Note: the PDK is modified. The flow below ran on ASAP7 with modified .lib files, in which the cells' delays, pin capacitances and power were randomly rescaled. The results are therefore not those of the original ASAP7. The other PDK files (.lef, .gds, wire RC) are unchanged.

### src/rtl/mem_access_ctrl.sv
// Byte/half/word load-store front end for a word-addressed data memory (read-modify-write for sub-word stores).
// Latency request->resp_valid: load 2, word store 2, sub-word store 3, misaligned/rejected 1 cycle.
// Backpressure: stall is held while a request is being accepted or memory is busy; req_* must stay stable meanwhile.
// Optional feature macro: MEM_BOUNDS_CHECK_EN (reject word indices >= DM_WORDS instead of wrapping).
module mem_access_ctrl #(
  parameter int DM_WORDS = 128
) (
  input  logic        clk,
  input  logic        rst_n,
  input  logic        req_valid,
  input  logic        req_write,
  input  logic [1:0]  req_size,
  input  logic        req_unsigned,
  input  logic [31:0] req_addr,
  input  logic [31:0] req_wdata,
  output logic        stall,
  output logic        resp_valid,
  output logic [31:0] resp_rdata,
  output logic        misalign_err,
  output logic [31:0] dm_addr,
  output logic [31:0] dm_wdata,
  output logic        dm_MemWrite,
  output logic        dm_MemRead,
  input  logic [31:0] dm_rdata
);

  typedef enum logic [2:0] {IDLE, RD, WR, RESP, ERR} state_t;

  state_t      state;
  logic        lat_write;
  logic [1:0]  lat_size;
  logic        lat_unsigned;
  logic [1:0]  lat_lo;
  logic [15:0] lat_wdata;
  logic [31:0] lat_widx;

  logic        req_misaligned;
  logic        req_reject;
  logic [31:0] req_widx;

  // Pick the addressed byte or half out of a memory word and extend it.
  function automatic logic [31:0] load_extract(input logic [31:0] w, input logic [1:0] sz,
                                               input logic [1:0] lo, input logic uns);
    logic [7:0]  b;
    logic [15:0] h;
    b = w[{lo, 3'b000} +: 8];
    h = lo[1] ? w[31:16] : w[15:0];
    case (sz)
      2'b00:   load_extract = uns ? {24'h0, b} : {{24{b[7]}}, b};
      2'b01:   load_extract = uns ? {16'h0, h} : {{16{h[15]}}, h};
      default: load_extract = w;
    endcase
  endfunction

  // Replace the target byte or half of the old word with the store data.
  function automatic logic [31:0] store_merge(input logic [31:0] w, input logic [1:0] sz,
                                              input logic [1:0] lo, input logic [15:0] d);
    logic [31:0] m;
    m = w;
    if (sz == 2'b00) m[{lo, 3'b000} +: 8] = d[7:0];
    else             m[{lo[1], 4'b0000} +: 16] = d;
    return m;
  endfunction

  // Decode alignment, range and word index of the presented request.
  always_comb begin
    req_misaligned = (req_size == 2'b11) ||
                     (req_size == 2'b01 && req_addr[0]) ||
                     (req_size == 2'b10 && req_addr[1:0] != 2'b00);
    req_widx = {2'b00, req_addr[31:2]} % 32'(DM_WORDS);
`ifdef MEM_BOUNDS_CHECK_EN
    req_reject = req_misaligned || ({2'b00, req_addr[31:2]} >= 32'(DM_WORDS));
`else
    req_reject = req_misaligned;
`endif
  end

  // The pipeline must hold while a request is being taken or memory is still in use.
  assign stall = (state == IDLE && req_valid) || state == RD || state == WR;

  // Access sequencer; every output is set on the edge that enters the state it belongs to.
  always_ff @(posedge clk or negedge rst_n) begin
    if (!rst_n) begin
      state        <= IDLE;
      resp_valid   <= 1'b0;
      resp_rdata   <= 32'h0;
      misalign_err <= 1'b0;
      dm_addr      <= 32'h0;
      dm_wdata     <= 32'h0;
      dm_MemWrite  <= 1'b0;
      dm_MemRead   <= 1'b0;
      lat_write    <= 1'b0;
      lat_size     <= 2'b00;
      lat_unsigned <= 1'b0;
      lat_lo       <= 2'b00;
      lat_wdata    <= 16'h0;
      lat_widx     <= 32'h0;
    end else begin
      case (state)
        IDLE: begin
          if (req_valid) begin
            lat_write    <= req_write;
            lat_size     <= req_size;
            lat_unsigned <= req_unsigned;
            lat_lo       <= req_addr[1:0];
            lat_wdata    <= req_wdata[15:0];
            lat_widx     <= req_widx;
            if (req_reject) begin
              state        <= ERR;
              resp_valid   <= 1'b1;
              misalign_err <= 1'b1;
              resp_rdata   <= 32'h0;
            end else if (req_write && req_size == 2'b10) begin
              state       <= WR;
              dm_MemWrite <= 1'b1;
              dm_wdata    <= req_wdata;
              dm_addr     <= req_widx;
            end else begin
              state      <= RD;
              dm_MemRead <= 1'b1;
              dm_addr    <= req_widx;
            end
          end
        end
        RD: begin
          dm_MemRead <= 1'b0;
          if (lat_write) begin
            state       <= WR;
            dm_MemWrite <= 1'b1;
            dm_wdata    <= store_merge(dm_rdata, lat_size, lat_lo, lat_wdata);
          end else begin
            state      <= RESP;
            dm_addr    <= 32'h0;
            resp_valid <= 1'b1;
            resp_rdata <= load_extract(dm_rdata, lat_size, lat_lo, lat_unsigned);
          end
        end
        WR: begin
          state       <= RESP;
          dm_MemWrite <= 1'b0;
          dm_addr     <= 32'h0;
          dm_wdata    <= 32'h0;
          resp_valid  <= 1'b1;
          resp_rdata  <= 32'h0;
        end
        default: begin
          // RESP and ERR: req_* still describes the finishing access, so nothing is latched.
          state        <= IDLE;
          resp_valid   <= 1'b0;
          misalign_err <= 1'b0;
          resp_rdata   <= 32'h0;
        end
      endcase
    end
  end

endmodule

### config.mk
export PLATFORM = asap7
export DESIGN_NAME = mem_access_ctrl
export DESIGN_NICKNAME = d
export VERILOG_FILES = /design/src/rtl/mem_access_ctrl.sv
export SDC_FILE = /design/constraint.sdc
export NUM_CORES = 1
export LEC_CHECK = 0
export BUFFER_PORTS_ARGS = -buffer_cell BUFx3_ASAP7_75t_R
export CORE_MARGIN = 2.5
export CORE_UTILIZATION = 35
export CORNER = TC
export CTS_BUF_LIST = BUFx4_ASAP7_75t_R
export DETAILED_ROUTE_END_ITERATION = 10
export PLACE_DENSITY = 0.56
export SLEW_MARGIN = 20
export SYNTH_ARGS = -nofsm -noshare
export SYNTH_HDL_FRONTEND = slang
export SYNTH_SLANG_ARGS = --single-unit
export TC_NLDM_LIB_FILES = /design/modified/asap7sc7p5t_AO_RVT_TT_nldm_211120.lib /design/modified/asap7sc7p5t_INVBUF_RVT_TT_nldm_220122.lib /design/modified/asap7sc7p5t_OA_RVT_TT_nldm_211120.lib /design/modified/asap7sc7p5t_SIMPLE_RVT_TT_nldm_211120.lib /design/modified/asap7sc7p5t_SEQ_RVT_TT_nldm_220123.lib
### constraint.sdc
# times in ps, capacitances in fF
create_clock -name clk -period 550 [get_ports clk]
set_input_delay 0 -clock clk [delete_from_list [all_inputs] [get_ports clk]]
set_output_delay 0 -clock clk [all_outputs]
set_load 3 [all_outputs]
### asap7_excerpts/config.mk
# Some lines of asap7/config.mk
# The design's config.mk overrides what is set with ?=.
export DONT_USE_CELLS          = *x1p*_ASAP7* *xp*_ASAP7*
export DONT_USE_CELLS          += SDF* ICG*
export IO_PLACER_H             ?= M4
export IO_PLACER_V             ?= M5
export MIN_ROUTING_LAYER       ?= M2
export MIN_CLK_ROUTING_LAYER   ?= M4
export MAX_ROUTING_LAYER       ?= M7
### asap7_excerpts/tech.lef
# Some lines of asap7/lef/asap7_tech_1x_201209.lef
LAYER M2
  TYPE ROUTING ;
  DIRECTION HORIZONTAL ;
  WIDTH 0.018 ;
  PITCH 0.045 0.036 ;
END M2
LAYER M3
  TYPE ROUTING ;
  DIRECTION VERTICAL ;
  PITCH 0.036 ;
  WIDTH 0.018 ;
END M3
LAYER M4
  TYPE ROUTING ;
  DIRECTION HORIZONTAL ;
  PITCH 0.048 ;
  WIDTH 0.024 ;
END M4
LAYER M5
  TYPE ROUTING ;
  DIRECTION VERTICAL ;
  PITCH 0.048 ;
  WIDTH 0.024 ;
END M5
LAYER M6
  TYPE ROUTING ;
  DIRECTION HORIZONTAL ;
  PITCH 0.064 ;
  WIDTH 0.032 ;
END M6
LAYER M7
  TYPE ROUTING ;
  DIRECTION VERTICAL ;
  PITCH 0.064 ;
  WIDTH 0.032 ;
  TYPE ROUTING ;
  DIRECTION VERTICAL ;
END M7
# Some lines of asap7/lef/asap7sc7p5t_28_R_1x_220121a.lef
SITE asap7sc7p5t
  CLASS CORE ;
  SIZE 0.054 BY 0.270 ;
END asap7sc7p5t
### asap7_excerpts/setRC.tcl
# Some lines of asap7/setRC.tcl
# Resistance in kohm and capacitance in fF, per um of wire. Final timing uses extracted values instead.
set_layer_rc -layer M2 -resistance 4.62311E-02 -capacitance 1.84542E-01
set_layer_rc -layer M3 -resistance 3.63251E-02 -capacitance 1.53955E-01
set_layer_rc -layer M4 -resistance 2.03083E-02 -capacitance 1.89434E-01
set_layer_rc -layer M5 -resistance 1.93005E-02 -capacitance 1.71593E-01
set_layer_rc -layer M6 -resistance 1.18619E-02 -capacitance 1.76146E-01
set_layer_rc -layer M7 -resistance 1.25311E-02 -capacitance 1.47030E-01
set_wire_rc -signal -resistance 3.23151E-02 -capacitance 1.73323E-01
set_wire_rc -clock -resistance 5.13971E-02 -capacitance 1.44549E-01
### asap7_excerpts/modified/cells.lib
/* Modified .lib (not the original ASAP7 values) */
/* An excerpt, not the whole library; the values are the modified ones that the flow read. It holds,
   for a selection of cell families, the type with the most instances after synthesis of run 1. It
   also covers part of the worst setup path after synthesis of run 1. Delay tables are given for
   some arcs of that path, cut to the rows and columns near its slews and loads. Where several
   tables fit an arc's edges, the slowest sets its delay; tables that set no delay on this path are
   left out. The other tables are samples, cut to their first index points. All files have the units
   and conditions of the first. Other cells, attributes and tables are omitted. */
/* /design/modified/asap7sc7p5t_AO_RVT_TT_nldm_211120.lib (modified) */
library (asap7sc7p5t_AO_RVT_TT_nldm_211120) {
  delay_model : table_lookup;
  capacitive_load_unit (1,ff);
  leakage_power_unit : "1pW";
  time_unit : "1ps";
  voltage_unit : "1V";
  input_threshold_pct_fall : 50;
  input_threshold_pct_rise : 50;
  nom_voltage : 0.7;
  output_threshold_pct_fall : 50;
  output_threshold_pct_rise : 50;
  slew_lower_threshold_pct_fall : 10;
  slew_lower_threshold_pct_rise : 10;
  slew_upper_threshold_pct_fall : 90;
  slew_upper_threshold_pct_rise : 90;
  lu_table_template (delay_template_7x7_x1) {
    variable_1 : input_net_transition;
    variable_2 : total_output_net_capacitance;
  }
  power_lut_template (power_template_7x7_x1) {
    variable_1 : input_transition_time;
    variable_2 : total_output_net_capacitance;
  }
  cell (AO21x1_ASAP7_75t_R) {
    area : 0.08748;
    leakage_power () {
      value : 77.6531;
    }
    pin (Y) {
      direction : output;
      function : "(A1 * A2) + (B)";
      timing () {
        related_pin : "A1";
        timing_sense : positive_unate;
        timing_type : combinational;
        cell_rise (delay_template_7x7_x1) {
          index_1 ("40, 80");
          index_2 ("0.72, 1.44");
          values ( \
            "41.0776, 47.0273", \
            "48.9761, 55.104" \
          );
        }
      }
      internal_power () {
        related_pin : "B";
        when : "(!A1 * !A2)";
        rise_power (power_template_7x7_x1) {
          index_1 ("5, 10");
          index_2 ("0.72, 1.44");
          values ( \
            "0.133415, 0.138766", \
            "0.127924, 0.132973" \
          );
        }
      }
    }
    pin (A1) {
      direction : input;
      capacitance : 0.539344;
    }
    pin (A2) {
      direction : input;
      capacitance : 0.552919;
    }
    pin (B) {
      direction : input;
      capacitance : 0.553615;
    }
  }
}
/* /design/modified/asap7sc7p5t_INVBUF_RVT_TT_nldm_220122.lib (modified) */
library (asap7sc7p5t_INVBUF_RVT_TT_nldm_211120) {
  lu_table_template (delay_template_7x7_x1) {
    variable_1 : input_net_transition;
    variable_2 : total_output_net_capacitance;
  }
  power_lut_template (power_template_7x7_x1) {
    variable_1 : input_transition_time;
    variable_2 : total_output_net_capacitance;
  }
  cell (BUFx2_ASAP7_75t_R) {
    area : 0.0729;
    leakage_power () {
      value : 90.0412;
    }
    pin (Y) {
      direction : output;
      function : "A";
      timing () {
        related_pin : "A";
        timing_sense : positive_unate;
        timing_type : combinational;
        cell_rise (delay_template_7x7_x1) {
          index_1 ("20, 40, 80");
          index_2 ("2.88, 5.76");
          values ( \
            "41.8446, 51.7176", \
            "50.9056, 60.8816", \
            "63.1203, 73.1686" \
          );
        }
      }
    }
    pin (A) {
      direction : input;
      capacitance : 0.566336;
    }
  }
  cell (INVx1_ASAP7_75t_R) {
    area : 0.04374;
    leakage_power () {
      value : 31.7185;
    }
    pin (Y) {
      direction : output;
      function : "!A";
      timing () {
        related_pin : "A";
        timing_sense : negative_unate;
        timing_type : combinational;
        cell_rise (delay_template_7x7_x1) {
          index_1 ("80, 160");
          index_2 ("2.88, 5.76");
          values ( \
            "65.4718, 91.8001", \
            "89.6731, 126.363" \
          );
        }
      }
      internal_power () {
        related_pin : "A";
        rise_power (power_template_7x7_x1) {
          index_1 ("5, 10");
          index_2 ("0.72, 1.44");
          values ( \
            "0.130086, 0.13349", \
            "0.124374, 0.127585" \
          );
        }
      }
    }
    pin (A) {
      direction : input;
      capacitance : 0.669522;
    }
  }
}
/* /design/modified/asap7sc7p5t_OA_RVT_TT_nldm_211120.lib (modified) */
library (asap7sc7p5t_OA_RVT_TT_nldm_211120) {
  lu_table_template (delay_template_7x7_x1) {
    variable_1 : input_net_transition;
    variable_2 : total_output_net_capacitance;
  }
  cell (OA21x2_ASAP7_75t_R) {
    area : 0.10206;
    leakage_power () {
      value : 163.596;
    }
    pin (Y) {
      direction : output;
      function : "(A1 * B) + (A2 * B)";
    }
    pin (A1) {
      direction : input;
      capacitance : 0.743277;
    }
    pin (A2) {
      direction : input;
      capacitance : 0.783754;
    }
    pin (B) {
      direction : input;
      capacitance : 0.767356;
    }
  }
  cell (OAI21x1_ASAP7_75t_R) {
    area : 0.11664;
    pin (Y) {
      direction : output;
      function : "(!A1 * !A2) + (!B)";
      timing () {
        related_pin : "B";
        timing_sense : negative_unate;
        timing_type : combinational;
        when : "(!A1 * A2)";
        cell_rise (delay_template_7x7_x1) {
          index_1 ("10, 20, 40");
          index_2 ("0.72, 1.44");
          values ( \
            "9.42714, 11.4395", \
            "12.4749, 15.2229", \
            "16.5945, 20.5095" \
          );
        }
      }
    }
    pin (A1) {
      direction : input;
      capacitance : 1.49062;
    }
    pin (A2) {
      direction : input;
      capacitance : 1.27635;
    }
    pin (B) {
      direction : input;
      capacitance : 1.67592;
    }
  }
  cell (OAI22x1_ASAP7_75t_R) {
    area : 0.1458;
    pin (Y) {
      direction : output;
      function : "(!A1 * !A2) + (!B1 * !B2)";
      timing () {
        related_pin : "A2";
        timing_sense : negative_unate;
        timing_type : combinational;
        when : "(!A1 * B1 * !B2)";
        cell_fall (delay_template_7x7_x1) {
          index_1 ("20, 40, 80, 160");
          index_2 ("0.72, 1.44");
          values ( \
            "16.4487, 19.5503", \
            "21.1768, 25.3064", \
            "27.1093, 32.6485", \
            "34.6491, 42.1754" \
          );
        }
      }
    }
    pin (A1) {
      direction : input;
      capacitance : 1.43416;
    }
    pin (A2) {
      direction : input;
      capacitance : 1.61899;
    }
    pin (B1) {
      direction : input;
      capacitance : 1.31152;
    }
    pin (B2) {
      direction : input;
      capacitance : 1.5032;
    }
  }
}
/* /design/modified/asap7sc7p5t_SIMPLE_RVT_TT_nldm_211120.lib (modified) */
library (asap7sc7p5t_SIMPLE_RVT_TT_nldm_211120) {
  lu_table_template (delay_template_7x7_x1) {
    variable_1 : input_net_transition;
    variable_2 : total_output_net_capacitance;
  }
  cell (AND2x2_ASAP7_75t_R) {
    area : 0.08748;
    leakage_power () {
      value : 103.352;
    }
    pin (Y) {
      direction : output;
      function : "(A * B)";
      timing () {
        related_pin : "A";
        timing_sense : positive_unate;
        timing_type : combinational;
        cell_rise (delay_template_7x7_x1) {
          index_1 ("5, 10");
          index_2 ("1.44, 2.88");
          values ( \
            "29.6286, 35.0921", \
            "31.4755, 36.9225" \
          );
        }
      }
    }
    pin (A) {
      direction : input;
      capacitance : 0.541325;
    }
    pin (B) {
      direction : input;
      capacitance : 0.589481;
    }
  }
  cell (NAND2x1_ASAP7_75t_R) {
    area : 0.08748;
    leakage_power () {
      value : 59.3031;
    }
    pin (Y) {
      direction : output;
      function : "(!A) + (!B)";
      timing () {
        related_pin : "A";
        timing_sense : negative_unate;
        timing_type : combinational;
        cell_rise (delay_template_7x7_x1) {
          index_1 ("5, 10, 20");
          index_2 ("0.72, 1.44");
          values ( \
            "10.3771, 13.3413", \
            "12.0925, 15.154", \
            "15.7507, 18.7545" \
          );
        }
      }
    }
    pin (A) {
      direction : input;
      capacitance : 1.37635;
    }
    pin (B) {
      direction : input;
      capacitance : 1.37656;
    }
  }
  cell (NOR2x1_ASAP7_75t_R) {
    area : 0.08748;
    leakage_power () {
      value : 64.009;
    }
    pin (Y) {
      direction : output;
      function : "(!A * !B)";
      timing () {
        related_pin : "A";
        timing_sense : negative_unate;
        timing_type : combinational;
        cell_rise (delay_template_7x7_x1) {
          index_1 ("5, 10, 20");
          index_2 ("0.72, 1.44, 2.88");
          values ( \
            "11.2054, 14.5927, 21.2658", \
            "13.0207, 16.4348, 23.1426", \
            "15.903, 19.702, 26.4458" \
          );
        }
      }
    }
    pin (A) {
      direction : input;
      capacitance : 1.44196;
    }
    pin (B) {
      direction : input;
      capacitance : 1.46474;
    }
  }
  cell (OR3x1_ASAP7_75t_R) {
    area : 0.08748;
    leakage_power () {
      value : 113.604;
    }
    pin (Y) {
      direction : output;
      function : "(A) + (B) + (C)";
      timing () {
        related_pin : "A";
        timing_sense : positive_unate;
        timing_type : combinational;
        cell_rise (delay_template_7x7_x1) {
          index_1 ("5, 10");
          index_2 ("0.72, 1.44, 2.88");
          values ( \
            "15.8326, 19.4743, 26.395", \
            "17.8267, 21.4615, 28.3932" \
          );
        }
      }
    }
    pin (A) {
      direction : input;
      capacitance : 0.668405;
    }
    pin (B) {
      direction : input;
      capacitance : 0.62496;
    }
    pin (C) {
      direction : input;
      capacitance : 0.625283;
    }
  }
  cell (TIEHIx1_ASAP7_75t_R) {
    area : 0.04374;
    leakage_power () {
      value : 0.613783;
    }
    pin (H) {
      direction : output;
      function : "1";
    }
  }
  cell (XOR2x2_ASAP7_75t_R) {
    area : 0.16038;
    leakage_power () {
      value : 215.365;
    }
    pin (Y) {
      direction : output;
      function : "(A * !B) + (!A * B)";
      timing () {
        related_pin : "A";
        timing_sense : positive_unate;
        timing_type : combinational;
        when : "!B";
        cell_rise (delay_template_7x7_x1) {
          index_1 ("5, 10, 20");
          index_2 ("1.44, 2.88");
          values ( \
            "33.3721, 39.0319", \
            "35.1197, 40.7756", \
            "38.3602, 43.9897" \
          );
        }
      }
    }
    pin (A) {
      direction : input;
      capacitance : 1.29838;
    }
    pin (B) {
      direction : input;
      capacitance : 1.37056;
    }
  }
}
/* /design/modified/asap7sc7p5t_SEQ_RVT_TT_nldm_220123.lib (modified) */
library (asap7sc7p5t_SEQ_RVT_TT_nldm_220123) {
  lu_table_template (delay_template_7x7) {
    variable_1 : input_net_transition;
    variable_2 : total_output_net_capacitance;
  }
  power_lut_template (passive_power_template_7x1) {
    variable_1 : input_transition_time;
  }
  cell (DFFASRHQNx1_ASAP7_75t_R) {
    area : 0.37908;
    leakage_power () {
      value : 230.844;
    }
    pin (QN) {
      direction : output;
      function : "IQN";
      timing () {
        related_pin : "CLK";
        timing_sense : non_unate;
        timing_type : rising_edge;
        cell_fall (delay_template_7x7) {
          index_1 ("5, 10, 20");
          index_2 ("1.44, 2.88, 5.76");
          values ( \
            "104.639, 120.989, 145.162", \
            "107.744, 124.102, 148.274", \
            "113.79, 130.151, 154.328" \
          );
        }
      }
    }
    pin (CLK) {
      direction : input;
      capacitance : 0.50456;
      internal_power () {
        when : "(!D * !RESETN * !SETN * !QN)";
        rise_power (passive_power_template_7x1) {
          index_1 ("5, 10, 20");
          values ( \
            "0.368479, 0.364469, 0.357735" \
          );
        }
      }
    }
    pin (D) {
      direction : input;
      capacitance : 0.61223;
    }
    pin (RESETN) {
      direction : input;
      capacitance : 0.806371;
    }
    pin (SETN) {
      direction : input;
      capacitance : 1.1766;
    }
    ff (IQN,IQNN) {
      clear : "!SETN";
      clocked_on : "CLK";
      next_state : "!D";
      preset : "!RESETN";
    }
  }
}
(results with the modified .lib)
# Word-level counts from Yosys, hierarchy flattened
# Cells that the tools add are included.
[totals]
inputBits = 103
ramBits = 0
elab_cells = 93
latch_bits = 0
mem_count = 0
reg_bits = 125
mem_bits_ro = 0
output_inout_bits = 101
[op_classes]
multipliers = 0
n_shift = 5
bitwise = 1
order_cmp = 0
n_addsub = 2
n_eq_ne = 13
muxes = 39
div_mod_pow = 0
reduce_logical = 20
[ops]
columns = ["op", "n"]
rows = [
  ["$mux 32", 13],
  ["$pmux 32 s3", 2],
  ["$pmux 32 s2", 2],
  ["$bwmux 32", 2],
  ["$shift 16x7->32 const A", 1],
  ["$shift 8x7->32 const A", 1],
  ["$shiftx 16x7->32", 1],
  ["$shiftx 32x6->8", 1],
  ["$shiftx 8x7->32", 1],
  ["$mux 16", 1],
  ["$neg 5->7", 2],
  ["$ne 2x2->1 const B", 6],
  ["$mux 1", 11],
  ["$pmux 3 s3", 1],
  ["$reduce_and 4->1", 2],
  ["$mux 3", 2],
  ["$pmux 1 s3", 2],
  ["$reduce_and 3->1", 2],
  ["$reduce_and 5->1", 1],
  ["$eq 2x1->1 const B", 2],
  ["$eq 2x2->1 const B", 2],
  ["$logic_and 1x1->1", 4],
  ["$logic_or 1x1->1", 4],
  ["$pmux 1 s2", 2],
  ["11 further kinds", 12],
]

# Longest topological paths before layout
# Gate-level depths: netlist of run 1.
[logic_depth]
depth_word = 7
depth_mapped = 9
depth_no_buf = 5

# Least setup slack after synthesis of run 1
# No wires, ideal clock.
[synth_path]
path_type = "register to register"
startpoint = "register lat_lo[0]"
endpoint = "register resp_rdata[6]"
required_ps = 504.6
stages_incl_launch_ff = 8
path_slack_ps = 29.9
t_arrival_ps = 474.8
cell_sequence = "DFFASRHQNx1 -> INVx1 -> BUFx2 -> AO21x1 -> BUFx3 -> OAI22x1 -> AO221x1 -> OAI21x1"
[synth_between]
elab_chain_cells = 5
[synth_rtl]
columns = ["item", "line_no", "text"]
rows = [
  ["start, declared", "33", "logic [1:0] lat_lo;"],
  ["start signal, assigned", "105", "lat_lo <= req_addr[1:0];"],
  ["$shiftx 32x6->8", "46", "b = w[{lo, 3'b000} +: 8];"],
  ["$mux 32", "49", "2'b00: load_extract = uns ? {24'h0, b} : {{24{b[7]}}, b};"],
  ["$pmux 32 s2", "48", "case (sz)"],
  ["$mux 32", "127", "if (lat_write) begin"],
  ["$pmux 32 s2", "99", "case (state)"],
  ["end signal, assigned", "135", "resp_rdata <= load_extract(dm_rdata, lat_size, lat_lo, lat_unsigned);"],
  ["end, declared", "18", "output logic [31:0] resp_rdata,"],
]
# Every way passes these cells. The select of a mux whose other input is x is not followed.
# A chain may end at the register's enable or synchronous reset.

# Worst setup path after layout of run 1
[layout_path]
startpoint = "register state[2]"
endpoint = "register dm_wdata[24]"
[layout_between]
elab_chain_cells = 3
word_cells_on_any_way = 10
[layout_rtl]
columns = ["item", "line_no", "text"]
rows = [
  ["start, declared", "29", "state_t state;"],
  ["start signal, assigned", "84", "state <= IDLE;"],
  ["start signal, assigned", "109", "state <= ERR;"],
  ["start signal, assigned", "114", "state <= WR;"],
  ["$eq 3x1->1 (tied with other cells)", "99", ""],
  ["$ne 2x2->1 (no line) (tied with other cells)", "--", ""],
  ["$reduce_and 5->1 (no line)", "--", ""],
  ["end signal, assigned", "116", "dm_wdata <= req_wdata;"],
  ["end signal, assigned", "130", "dm_wdata <= store_merge(dm_rdata, lat_size, lat_lo, lat_wdata);"],
  ["end, declared", "21", "output logic [31:0] dm_wdata,"],
]
# Parallel ways exist; a longest one is shown, timed or not.

# The excerpt's cells in the synthesized netlist of run 1
[synth_cells_by_type]
columns = ["cell", "n", "total_area_um2"]
rows = [
  ["DFFASRHQNx1", 100, 37.908],
  ["INVx1", 98, 4.287],
  ["AO21x1", 80, 6.998],
  ["BUFx2", 56, 4.082],
  ["NAND2x1", 36, 3.149],
  ["OA21x2", 30, 3.062],
  ["OR3x1", 28, 2.449],
  ["AND2x2", 22, 1.925],
  ["NOR2x1", 22, 1.925],
  ["OAI22x1", 16, 2.333],
  ["OAI21x1", 16, 1.866],
  ["XOR2x2", 1, 0.160],
  ["TIEHIx1", 1, 0.044],
  ["types not in the excerpt (27)", 170, 22.074],
  ["all cells", 676, 92.262],
]

# Slew, load and delay along the worst setup path after synthesis of run 1
# No wires, ideal clock.
[synth_launch]
path_type = "register to register"
launch_clk_at_ps = 0.0
[synth_arcs]
columns = ["cell", "arc", "edge_in_out", "input_transition_ps", "output_load_fF", "cell_delay_ps"]
rows = [
  ["DFFASRHQNx1", "CLK->QN", "rise->fall", 0.0, 4.28, 129.6],
  ["INVx1", "A->Y", "fall->rise", 84.7, 3.02, 68.2],
  ["BUFx2", "A->Y", "rise->rise", 79.6, 5.39, 71.8],
  ["AO21x1", "A1->Y", "rise->rise", 47.6, 0.67, 42.1],
  ["BUFx3", "A->Y", "rise->rise", 20.7, 11.33, 56.9],
  ["OAI22x1", "A2->Y", "rise->fall", 60.8, 0.42, 22.3],
  ["AO221x1", "A2->Y", "fall->fall", 27.6, 1.68, 69.1],
  ["OAI21x1", "B->Y", "fall->rise", 33.6, 0.61, 14.8],
]
[synth_capture]
t_arrival_ps = 474.8
required_ps = 504.6
path_slack_ps = 29.9

(results with the modified .lib)
==> results.cfg, run 1 <==
[worst_setup_path]
worstPathMaxFanout = 32
crit_family = flip-flops
critPathSlowestCell = DFFASRHQNx1
worst-setup-path-type = reg -> reg
cp.required_ps = 645
slowest_delay_ps = 156
path_buf_inv = 2
path_cells = BUFx3, AND4x1, AO211x2, BUFx24, OA21x2
cp-start-kind = flip-flop
end_kind = flip-flop
crit_arrival_ps = 634

[synth]
synth_area_sq_um = 92.3
synth_cells = 676
avgSynthCellArea_sq_um = 0.136
synth_ff_type = DFFASRHQNx1
ys_types = 40
seq_area_frac_synth_pct = 41.1
ys_seq_elements = 100
synth_warnings = 1
synthArstFlopShare_pct = 100

[power]
power_frac_comb_pct = 66.7
p_seq_share_pct = 27.2
switching_power_uw = 844
switching_share_pct = 39.6
clockPowerShare_pct = 6.1
p_per_area_mw_per_mm2 = 15900
p_leak_nw = 70.0
max-vdd-ir-drop_mv = 4.71
intPower_mw = 1.29

[grt]
grt.m3_usage_pct = 15.7
grtUsageTotal_pct = 7.99
grt-busiest-layer = M2
use_m2_pct = 17.6
grt_pass1_wl_um = 4570
first_global_vias = 7812
grt_max_degree = 59
grtUsagem4_pct = 2.95
overflow = 0

[cts]
clk_pin_slew_worst_paths_ps = 57
cts.root.buffer_cell = BUFx4
numCtsBuffers = 9
clk_path_buf_depth = 2
cts_tree = built
htree_levels = 3
cts.sinks = 100
clock_latency_ps = 123

[floorplanning]
die_w_um = 21.2
ios = 204
core_sq_um = 257
num_rows = 59
start_util_pct = 35.9
die_h_um = 21.2
die_area_sq_um = 451

[timing]
maxSlewViolCount = 0
finalHoldViolations = 0
fmax_mhz = 1850
whs_ps = 6.08
post-route-period-util_pct = 98.0
finalSetupViolations = 0
min_period_ps = 539
worst_slack_ps = 10.9
slew_headroom_pct = 48.5
worst_clock_skew_ps = 11.1
tightest_slew_ps = 165

[cells_and_area]
drive_above_1_share_pct = 47.1
mostFrequentLayoutCell = BUFx2
antenna_cells = 0
layout_common_cells = BUFx2, BUFx3, DFFASRHQNx1, TIEHIx1, INVx1
nets = 1287
area_delta_synth_final_pct = 44.9

[route]
drt_wl_total_um = 3140
post_drt_wl_per_cell_um = 2.40
drtIter0Drc = 233
vias_per_cell = 6.63
ant_nets = 0
drc = 0
dr.pass1.iters = 6
vias = 8671

[placed_design]
dpl_worst_slack_ps = -29.0
place.port_buffers = 155
gp_congestion = 0.559
hpwl_um = 2270

[outcome]
status = complete, no violations

[run]
cap_violations = 0

[worst_hold_path]
worstHoldPathType = in -> reg
==> logic make-up after synthesis <==
group	share of synthesized area, %
buffers and inverters	12.6
DFF	41.1
AOI/OAI and AO/OA	33.2
and+or+nand+nor	12.8
other	0.0948
xor gates and xnor gates	0.174
==> area by class of cell <==
type / instances / area [sq um]
clock buffers: 10 / 1.02
flip-flops and latches: 100 / 37.9
clock inverters: 6 / 0.816
well taps: 118 / 3.44
inverters: 101 / 4.51
fillers: 1425 / 124
multi-input cells: 393 / 42.7
repair buffers: 454 / 37.8
tie cells: 125 / 5.47
==> what timing repair did <==
action / 4_1_cts / 5_1_grt
pin swaps: 1 / 1
setup buffers: 3 / 7
cloned: 0 / 1
hold buffers: 213 / 31
endpoints found under the setup margin: 14 / 23
hold endpoints to repair: 156 / 37
==> routing by layer <==
metal  routed length (um)  up-vias  part of all wire [%]
M4                    362      123                    12
M3                   1480      579                    47
M5                    170        0                   5.4
M2                   1130     4741                    36
M7                      0        -                     0
M1                      -     3228                     -
M6                      0        0                     0
==> worst min-delay path: stages <==
cell and delay, ps:
BUFx2 26, BUFx3 29, BUFx2 36, AO22x1 42, AO22x2 37
==> worst paths after layout <==
kind | cells after the start | from | slack (ps) | to
hold reg to reg | 1 | resp_rdata[0] | 102 | resp_rdata[0]
hold / removal | 5 | dm_rdata[19] | 6 | resp_rdata[19]
min in group asynchronous | 6 | rst_n | 22 | lat_lo[1]
max in group asynchronous | 6 | rst_n | 441 | lat_wdata[15]
setup reg to reg | 5 | state[2] | 11 | dm_wdata[24]
setup / recovery | 5 | state[2] | 11 | dm_wdata[24]
==> cell usage after synthesis, types with 2 or more instances <==
library cell    n  area [sq um]
AND4x1          8         0.816
AO22x2         10          1.46
BUFx12f         3         0.787
AND3x1         15          1.31
OR3x1          28          2.45
BUFx2          56          4.08
BUFx4           2         0.204
OA211x2         9          1.05
AO221x1        17          2.48
OA21x2         30          3.06
AO222x2         8          1.40
BUFx4f          6         0.700
AND2x2         22          1.92
NOR2x1         22          1.92
AO21x1         80          7.00
AOI221x1        8          1.63
BUFx6f          4         0.583
AOI21x1        17          1.98
AO22x1         31          4.07
INVx1          98          4.29
BUFx3           9         0.787
AO32x1         11          1.28
OAI21x1        16          1.87
DFFASRHQNx1   100          37.9
NAND2x1        36          3.15
OAI22x1        16          2.33
==> power groups by stage <==
stage / Clock [mW] / Combinational [mW] / Sequential [mW]
2_1_floorplan: 0 / 1.05 / 0.584
3_3_place_gp: 0 / 1.30 / 0.597
3_5_place_dp: 0 / 1.30 / 0.597
4_1_cts: 0.132 / 1.39 / 0.585
5_1_grt: 0.138 / 1.48 / 0.586
6_report: 0.130 / 1.42 / 0.579
==> sequential cells by signal, summed over array words and instances (netlist names) <==
name / cells
dm_wdata: 32
resp_rdata: 32
lat_wdata: 16
dm_addr: 7
state: 3
lat_lo: 2
lat_size: 2
dm_MemRead: 1
dm_MemWrite: 1
lat_unsigned: 1
lat_write: 1
misalign_err: 1
resp_valid: 1
==> per-stage QoR <==
stage | cell area, sq um | utilization, % | power [mW] | cells | setup TNS, ps
finish | 134 | 52.0 | 2.13 | 1307 | 0
global route | 134 | 52.0 | 2.20 | 1307 | -0.279
CTS | 131 | 50.8 | 2.10 | 1268 | 0
detailed placement | 113 | 43.8 | 1.90 | 1036 | -200
global placement | 113 | 43.8 | 1.90 | 1036 | -182
floorplan | 97.6 | - | 1.64 | 799 | 0
Note: power is estimated with default switching activity, not from simulation.
==> run 2, diff against run 1 <==
Settings changed: RECOVER_POWER from default to 25.
Clock period 550 ps to 580 ps, I/O delays scaled along.
(results with the modified .lib)
==> run 2 against run 1 <==
Register-to-register slack about the same; worst setup slack got worse by 0.45 ps; routed wire length decreased by 2.6%; design area decreased by 0.57%; sequential share of layout area increased by 0.16 points; clock power about the same; global-route usage decreased by 0.12 points; sequential cell count unchanged; clock skew increased by 2.7 ps; fmax decreased by 5.3%; non-clock buffer count unchanged; critical path type unchanged; largest power group unchanged.
==> results.cfg, run 2 (synthesis results as in run 1) <==
[cells_and_area]
area_delta_synth_final_pct = 44.0
drive_above_1_share_pct = 46.9
layout_common_cells = BUFx2, BUFx3, DFFASRHQNx1, TIEHIx1, INVx1
top_regs = dm_wdata (32), resp_rdata (32), lat_wdata (16)
final_util_pct = 51.7
nets = 1287
antenna_cells = 0
mostFrequentLayoutCell = BUFx2

[floorplanning]
die_h_um = 21.2
ios = 204
num_rows = 59
die_w_um = 21.2
core_sq_um = 257
die_area_sq_um = 451
start_util_pct = 35.9

[worst_setup_path]
end_kind = flip-flop
r2r_start = lat_lo[1]
slowest_delay_ps = 172
cp-start-kind = flip-flop
worst-setup-path-type = reg -> reg
rrSetupSlack_ps = 10
crit_arrival_ps = 668
critPathLaunch = lat_lo[1]
path_cells = BUFx3, AO21x1, OAI22x1, AO222x2, OA21x2
crit_end = dm_wdata[31]
reg2reg_to = dm_wdata[31]
worstPathMaxFanout = 19
critPathSlowestCell = DFFASRHQNx1
worst-r2r-cell-count = 5
cp.required_ps = 678

[route]
post_drt_wl_per_cell_um = 2.34
vias = 8642
vias_per_cell = 6.61
dr.pass1.iters = 4
drc = 0
ant_nets = 0
drtIter0Drc = 257
drt_wl_total_um = 3060

[grt]
grtUsagem4_pct = 3.03
use_m2_pct = 17.6
grt-busiest-layer = M2
grt_max_degree = 42
first_global_vias = 7667
overflow = 0
grt.m3_usage_pct = 15.1
grtUsageTotal_pct = 7.87
grt_pass1_wl_um = 4510

[power]
total_power_mw = 2.00
p_per_area_mw_per_mm2 = 15000
p_leak_nw = 68.7
max-vdd-ir-drop_mv = 4.43

[cts]
cts.root.buffer_cell = BUFx4
cts.sinks = 100
numCtsBuffers = 9
clock_latency_ps = 127
clk_pin_slew_worst_paths_ps = 57
clk_path_buf_depth = 2
htree_levels = 3
cts_tree = built

[timing]
slew_headroom_pct = 2.95
whs_ps = 3.94
fmax_mhz = 1760
worst_slack_ps = 10.4
setup_tns_ps = 0
post-route-period-util_pct = 98.2
finalSetupViolations = 0
min_period_ps = 570
grt_setup_unrepaired = no
finalHoldViolations = 0
worst_clock_skew_ps = 13.8
maxSlewViolCount = 0
tightest_slew_ps = 311

[placed_design]
dpl_worst_slack_ps = -48.6
gp_congestion = 0.568
hpwl_um = 2290
place.port_buffers = 155

[worst_hold_path]
worstHoldStart = req_size[1]
worstHoldPathType = in -> reg

[run]
cap_violations = 0

[outcome]
status = complete, no violations
run 2: layout make-up:
cell class	instances	area (sq um)
timing repair buffer	454	36.8
tie	125	5.47
clock buffer	9	0.919
sequential	100	37.9
clock inverter	7	1.20
tap	118	3.44
fill	1455	124
multi-input combinational	393	42.6
inverter	101	4.51
run 2: through the flow:
stage | std cells | cell area, sq um
2_1_floorplan | 799 | 97.6
3_3_place_gp | 1027 | 111
3_5_place_dp | 1027 | 111
4_1_cts | 1257 | 129
5_1_grt | 1307 | 133
6_report | 1307 | 133
run 2: worst min path at each step:
| stage | end | slack [ps] | cells past startpoint |
|---|---|---|---|
| 6_report | lat_size[1] | 4 | 5 |
| 3_5_place_dp | resp_rdata[8] | 10 | 1 |
| 4_1_cts | dm_wdata[17] | -38 | 5 |
| 3_3_place_gp | resp_rdata[10] | 9 | 1 |
| 2_1_floorplan | dm_MemRead | -38 | 0 |
| 5_1_grt | resp_rdata[21] | 0.1 | 5 |
run 2: routing by layer:
layer	wire length, um	vias up	part of all wire [%]
M1	-	3228	-
M2	1130	4699	37
M3	1420	579	46
M4	341	134	11
M5	169	2	5.5
M6	3	0	0.098
M7	0	-	0
run 2: critical path: cells and delay by family (launching register included):
| kind | cells | cell delay, ps |
|---|---|---|
| compound gates | 4 | 273 |
| buf+inv | 1 | 94 |
| flops | 1 | 172 |
run 2: timing repair:
item	in CTS	in global routing
setup buffers	3	7
setup endpoints to repair	14	13
hold buffers	211	43
pin swaps	1	1
endpoints found under the hold margin	199	44
run 2: where the power goes:
group	leakage [nW]	internal, mW	switching (mW)
Combinational	53.9	0.697	0.613
Sequential	13.4	0.466	0.0935
Clock	1.36	0.0399	0.0883
==> run 3, diff against run 2 <==
Settings changed: CORE_ASPECT_RATIO from default to 0.6.
(results with the modified .lib)
==> run 3 against run 2 <==
Sequential share of layout area grew 0.66 points; worst setup slack gained 4.8 ps; clock skew shrank 3.1 ps; clock power shrank 8%; non-clock buffer count shrank 20; die area grew 1.2%; combinational power shrank 3%; routed wire length grew 3.4%; the flow now finishes with violations (max-slew violations).
==> results.cfg, run 3 (synthesis results as in run 1) <==
[outcome]
status = complete, but fails checks
violations = max-slew violations

[worst_setup_path]
end_kind = flip-flop
cp.required_ps = 673
critPathSlowestCell = DFFASRHQNx1
slowest_delay_ps = 171
rrSetupSlack_ps = 15
crit_arrival_ps = 658
worst-setup-path-type = reg -> reg
worstPathMaxFanout = 33
path_cells = BUFx3, NAND2x1, BUFx4, AO32x1, BUFx2, OA21x2
crit_family = buffers and inverters
cp-start-kind = flip-flop
path_buf_inv = 3

[cts]
clk_path_buf_depth = 2
cts_tree = built
clk_pin_slew_worst_paths_ps = 52
numCtsBuffers = 9
cts.root.buffer_cell = BUFx4
cts.sinks = 100
htree_levels = 3
clock_latency_ps = 125

[placed_design]
gp_congestion = 0.557
place_inst = 997
hpwl_um = 2330
place.port_buffers = 155
dpl_worst_slack_ps = 1.31
place_area_sq_um = 110

[route]
ant_nets = 0
drt_wl_total_um = 3160
drc = 0
post_drt_wl_per_cell_um = 2.51
drtIter0Drc = 196
dr.pass1.iters = 4
vias_per_cell = 6.85
vias = 8625
dr_wl_m4_um = 448
wl_m3_um = 1290
wl_m2_um = 1210

[timing]
maxSlewViolCount = 102
finalSetupViolations = 0
fmax_mhz = 1770
slew_headroom_pct = -30.0
setup_tns_ps = 0
finalHoldViolations = 0
post-route-period-util_pct = 97.4
tightest_slew_ps = 416
whs_ps = 7.23
min_period_ps = 565
grt_setup_unrepaired = no
worst_slack_ps = 15.2
worst_clock_skew_ps = 10.7

[floorplanning]
die_w_um = 26.0
die_area_sq_um = 456
die_h_um = 17.6
ios = 204
start_util_pct = 36.3
core_sq_um = 254
num_rows = 45

[cells_and_area]
final_util_pct = 51.2
layout_common_cells = BUFx2, BUFx3, DFFASRHQNx1, TIEHIx1, INVx1
final_cell_count_no_fill = 1259
mostFrequentLayoutCell = BUFx2
nets = 1267
top_regs = dm_wdata (32), resp_rdata (32), lat_wdata (16)
drive_above_1_share_pct = 46.1
antenna_cells = 0
design_area_sq_um = 130
area_delta_synth_final_pct = 40.8

[power]
clockPowerShare_pct = 6.0
switching_power_uw = 784
intPower_mw = 1.17
power_frac_comb_pct = 65.2
total_power_mw = 1.95
max-vdd-ir-drop_mv = 3.93
p_seq_share_pct = 28.7
switching_share_pct = 40.2
p_per_area_mw_per_mm2 = 15000
p_leak_nw = 66.8

[grt]
grt_pass1_wl_um = 4520
grtUsageTotal_pct = 8.06
first_global_vias = 7637
grt_max_degree = 53
overflow = 0

[run]
cap_violations = 0

[worst_hold_path]
worstHoldPathType = in -> reg
## run 3: power groups by stage
| stage | clock (mW) | combinational (mW) | sequential (mW) |
|---|---|---|---|
| after floorplan | 0 | 0.997 | 0.554 |
| after global placement | 0 | 1.18 | 0.577 |
| after detailed placement | 0 | 1.18 | 0.577 |
| after CTS | 0.120 | 1.26 | 0.563 |
| after global routing | 0.126 | 1.33 | 0.568 |
| final | 0.118 | 1.27 | 0.561 |
## run 3: area by class of cell
type                       count  area [sq um]
clock buffer                   9         0.919
clock inverter                 7         0.831
fill                        1427           124
inverter                     101          4.51
multi-input combinational    393          42.6
sequential                   100          37.9
tap                           90          2.62
tie                          125          5.47
timing repair buffer         434          35.0
## run 3: layer usage
layer	global-route usage [%]	vias to the layer above	part of all wire (%)
M1	-	3188	-
M2	18.7	4651	38
M3	14.0	633	41
M4	3.94	153	14
M5	2.96	0	6.9
M6	0	0	0
M7	0	-	0
## run 3: repair_timing
| item | 4_1_cts | 5_1_grt |
|---|---|---|
| setup buffers | 2 | 3 |
| hold buffers | 205 | 36 |
| endpoints found under the setup margin | 1 | 11 |
| hold endpoints to repair | 198 | 40 |
| pin swaps | 0 | 1 |
## run 3: worst paths after layout
check                               from        endpoint  cells past startpoint
min in group asynchronous          rst_n  resp_rdata[27]                      6
min reg2reg                resp_rdata[2]   resp_rdata[2]                      1
max reg2reg                     state[2]    dm_wdata[10]                      6
max in group asynchronous          rst_n       lat_write                      6
min                            req_valid        state[0]                      5
max                             state[2]    dm_wdata[10]                      6
## run 3: worst min-delay path, stage by stage
cell    delay, ps
BUFx2          25
BUFx3          31
BUFx2          41
OR3x1          36
AO32x1         37
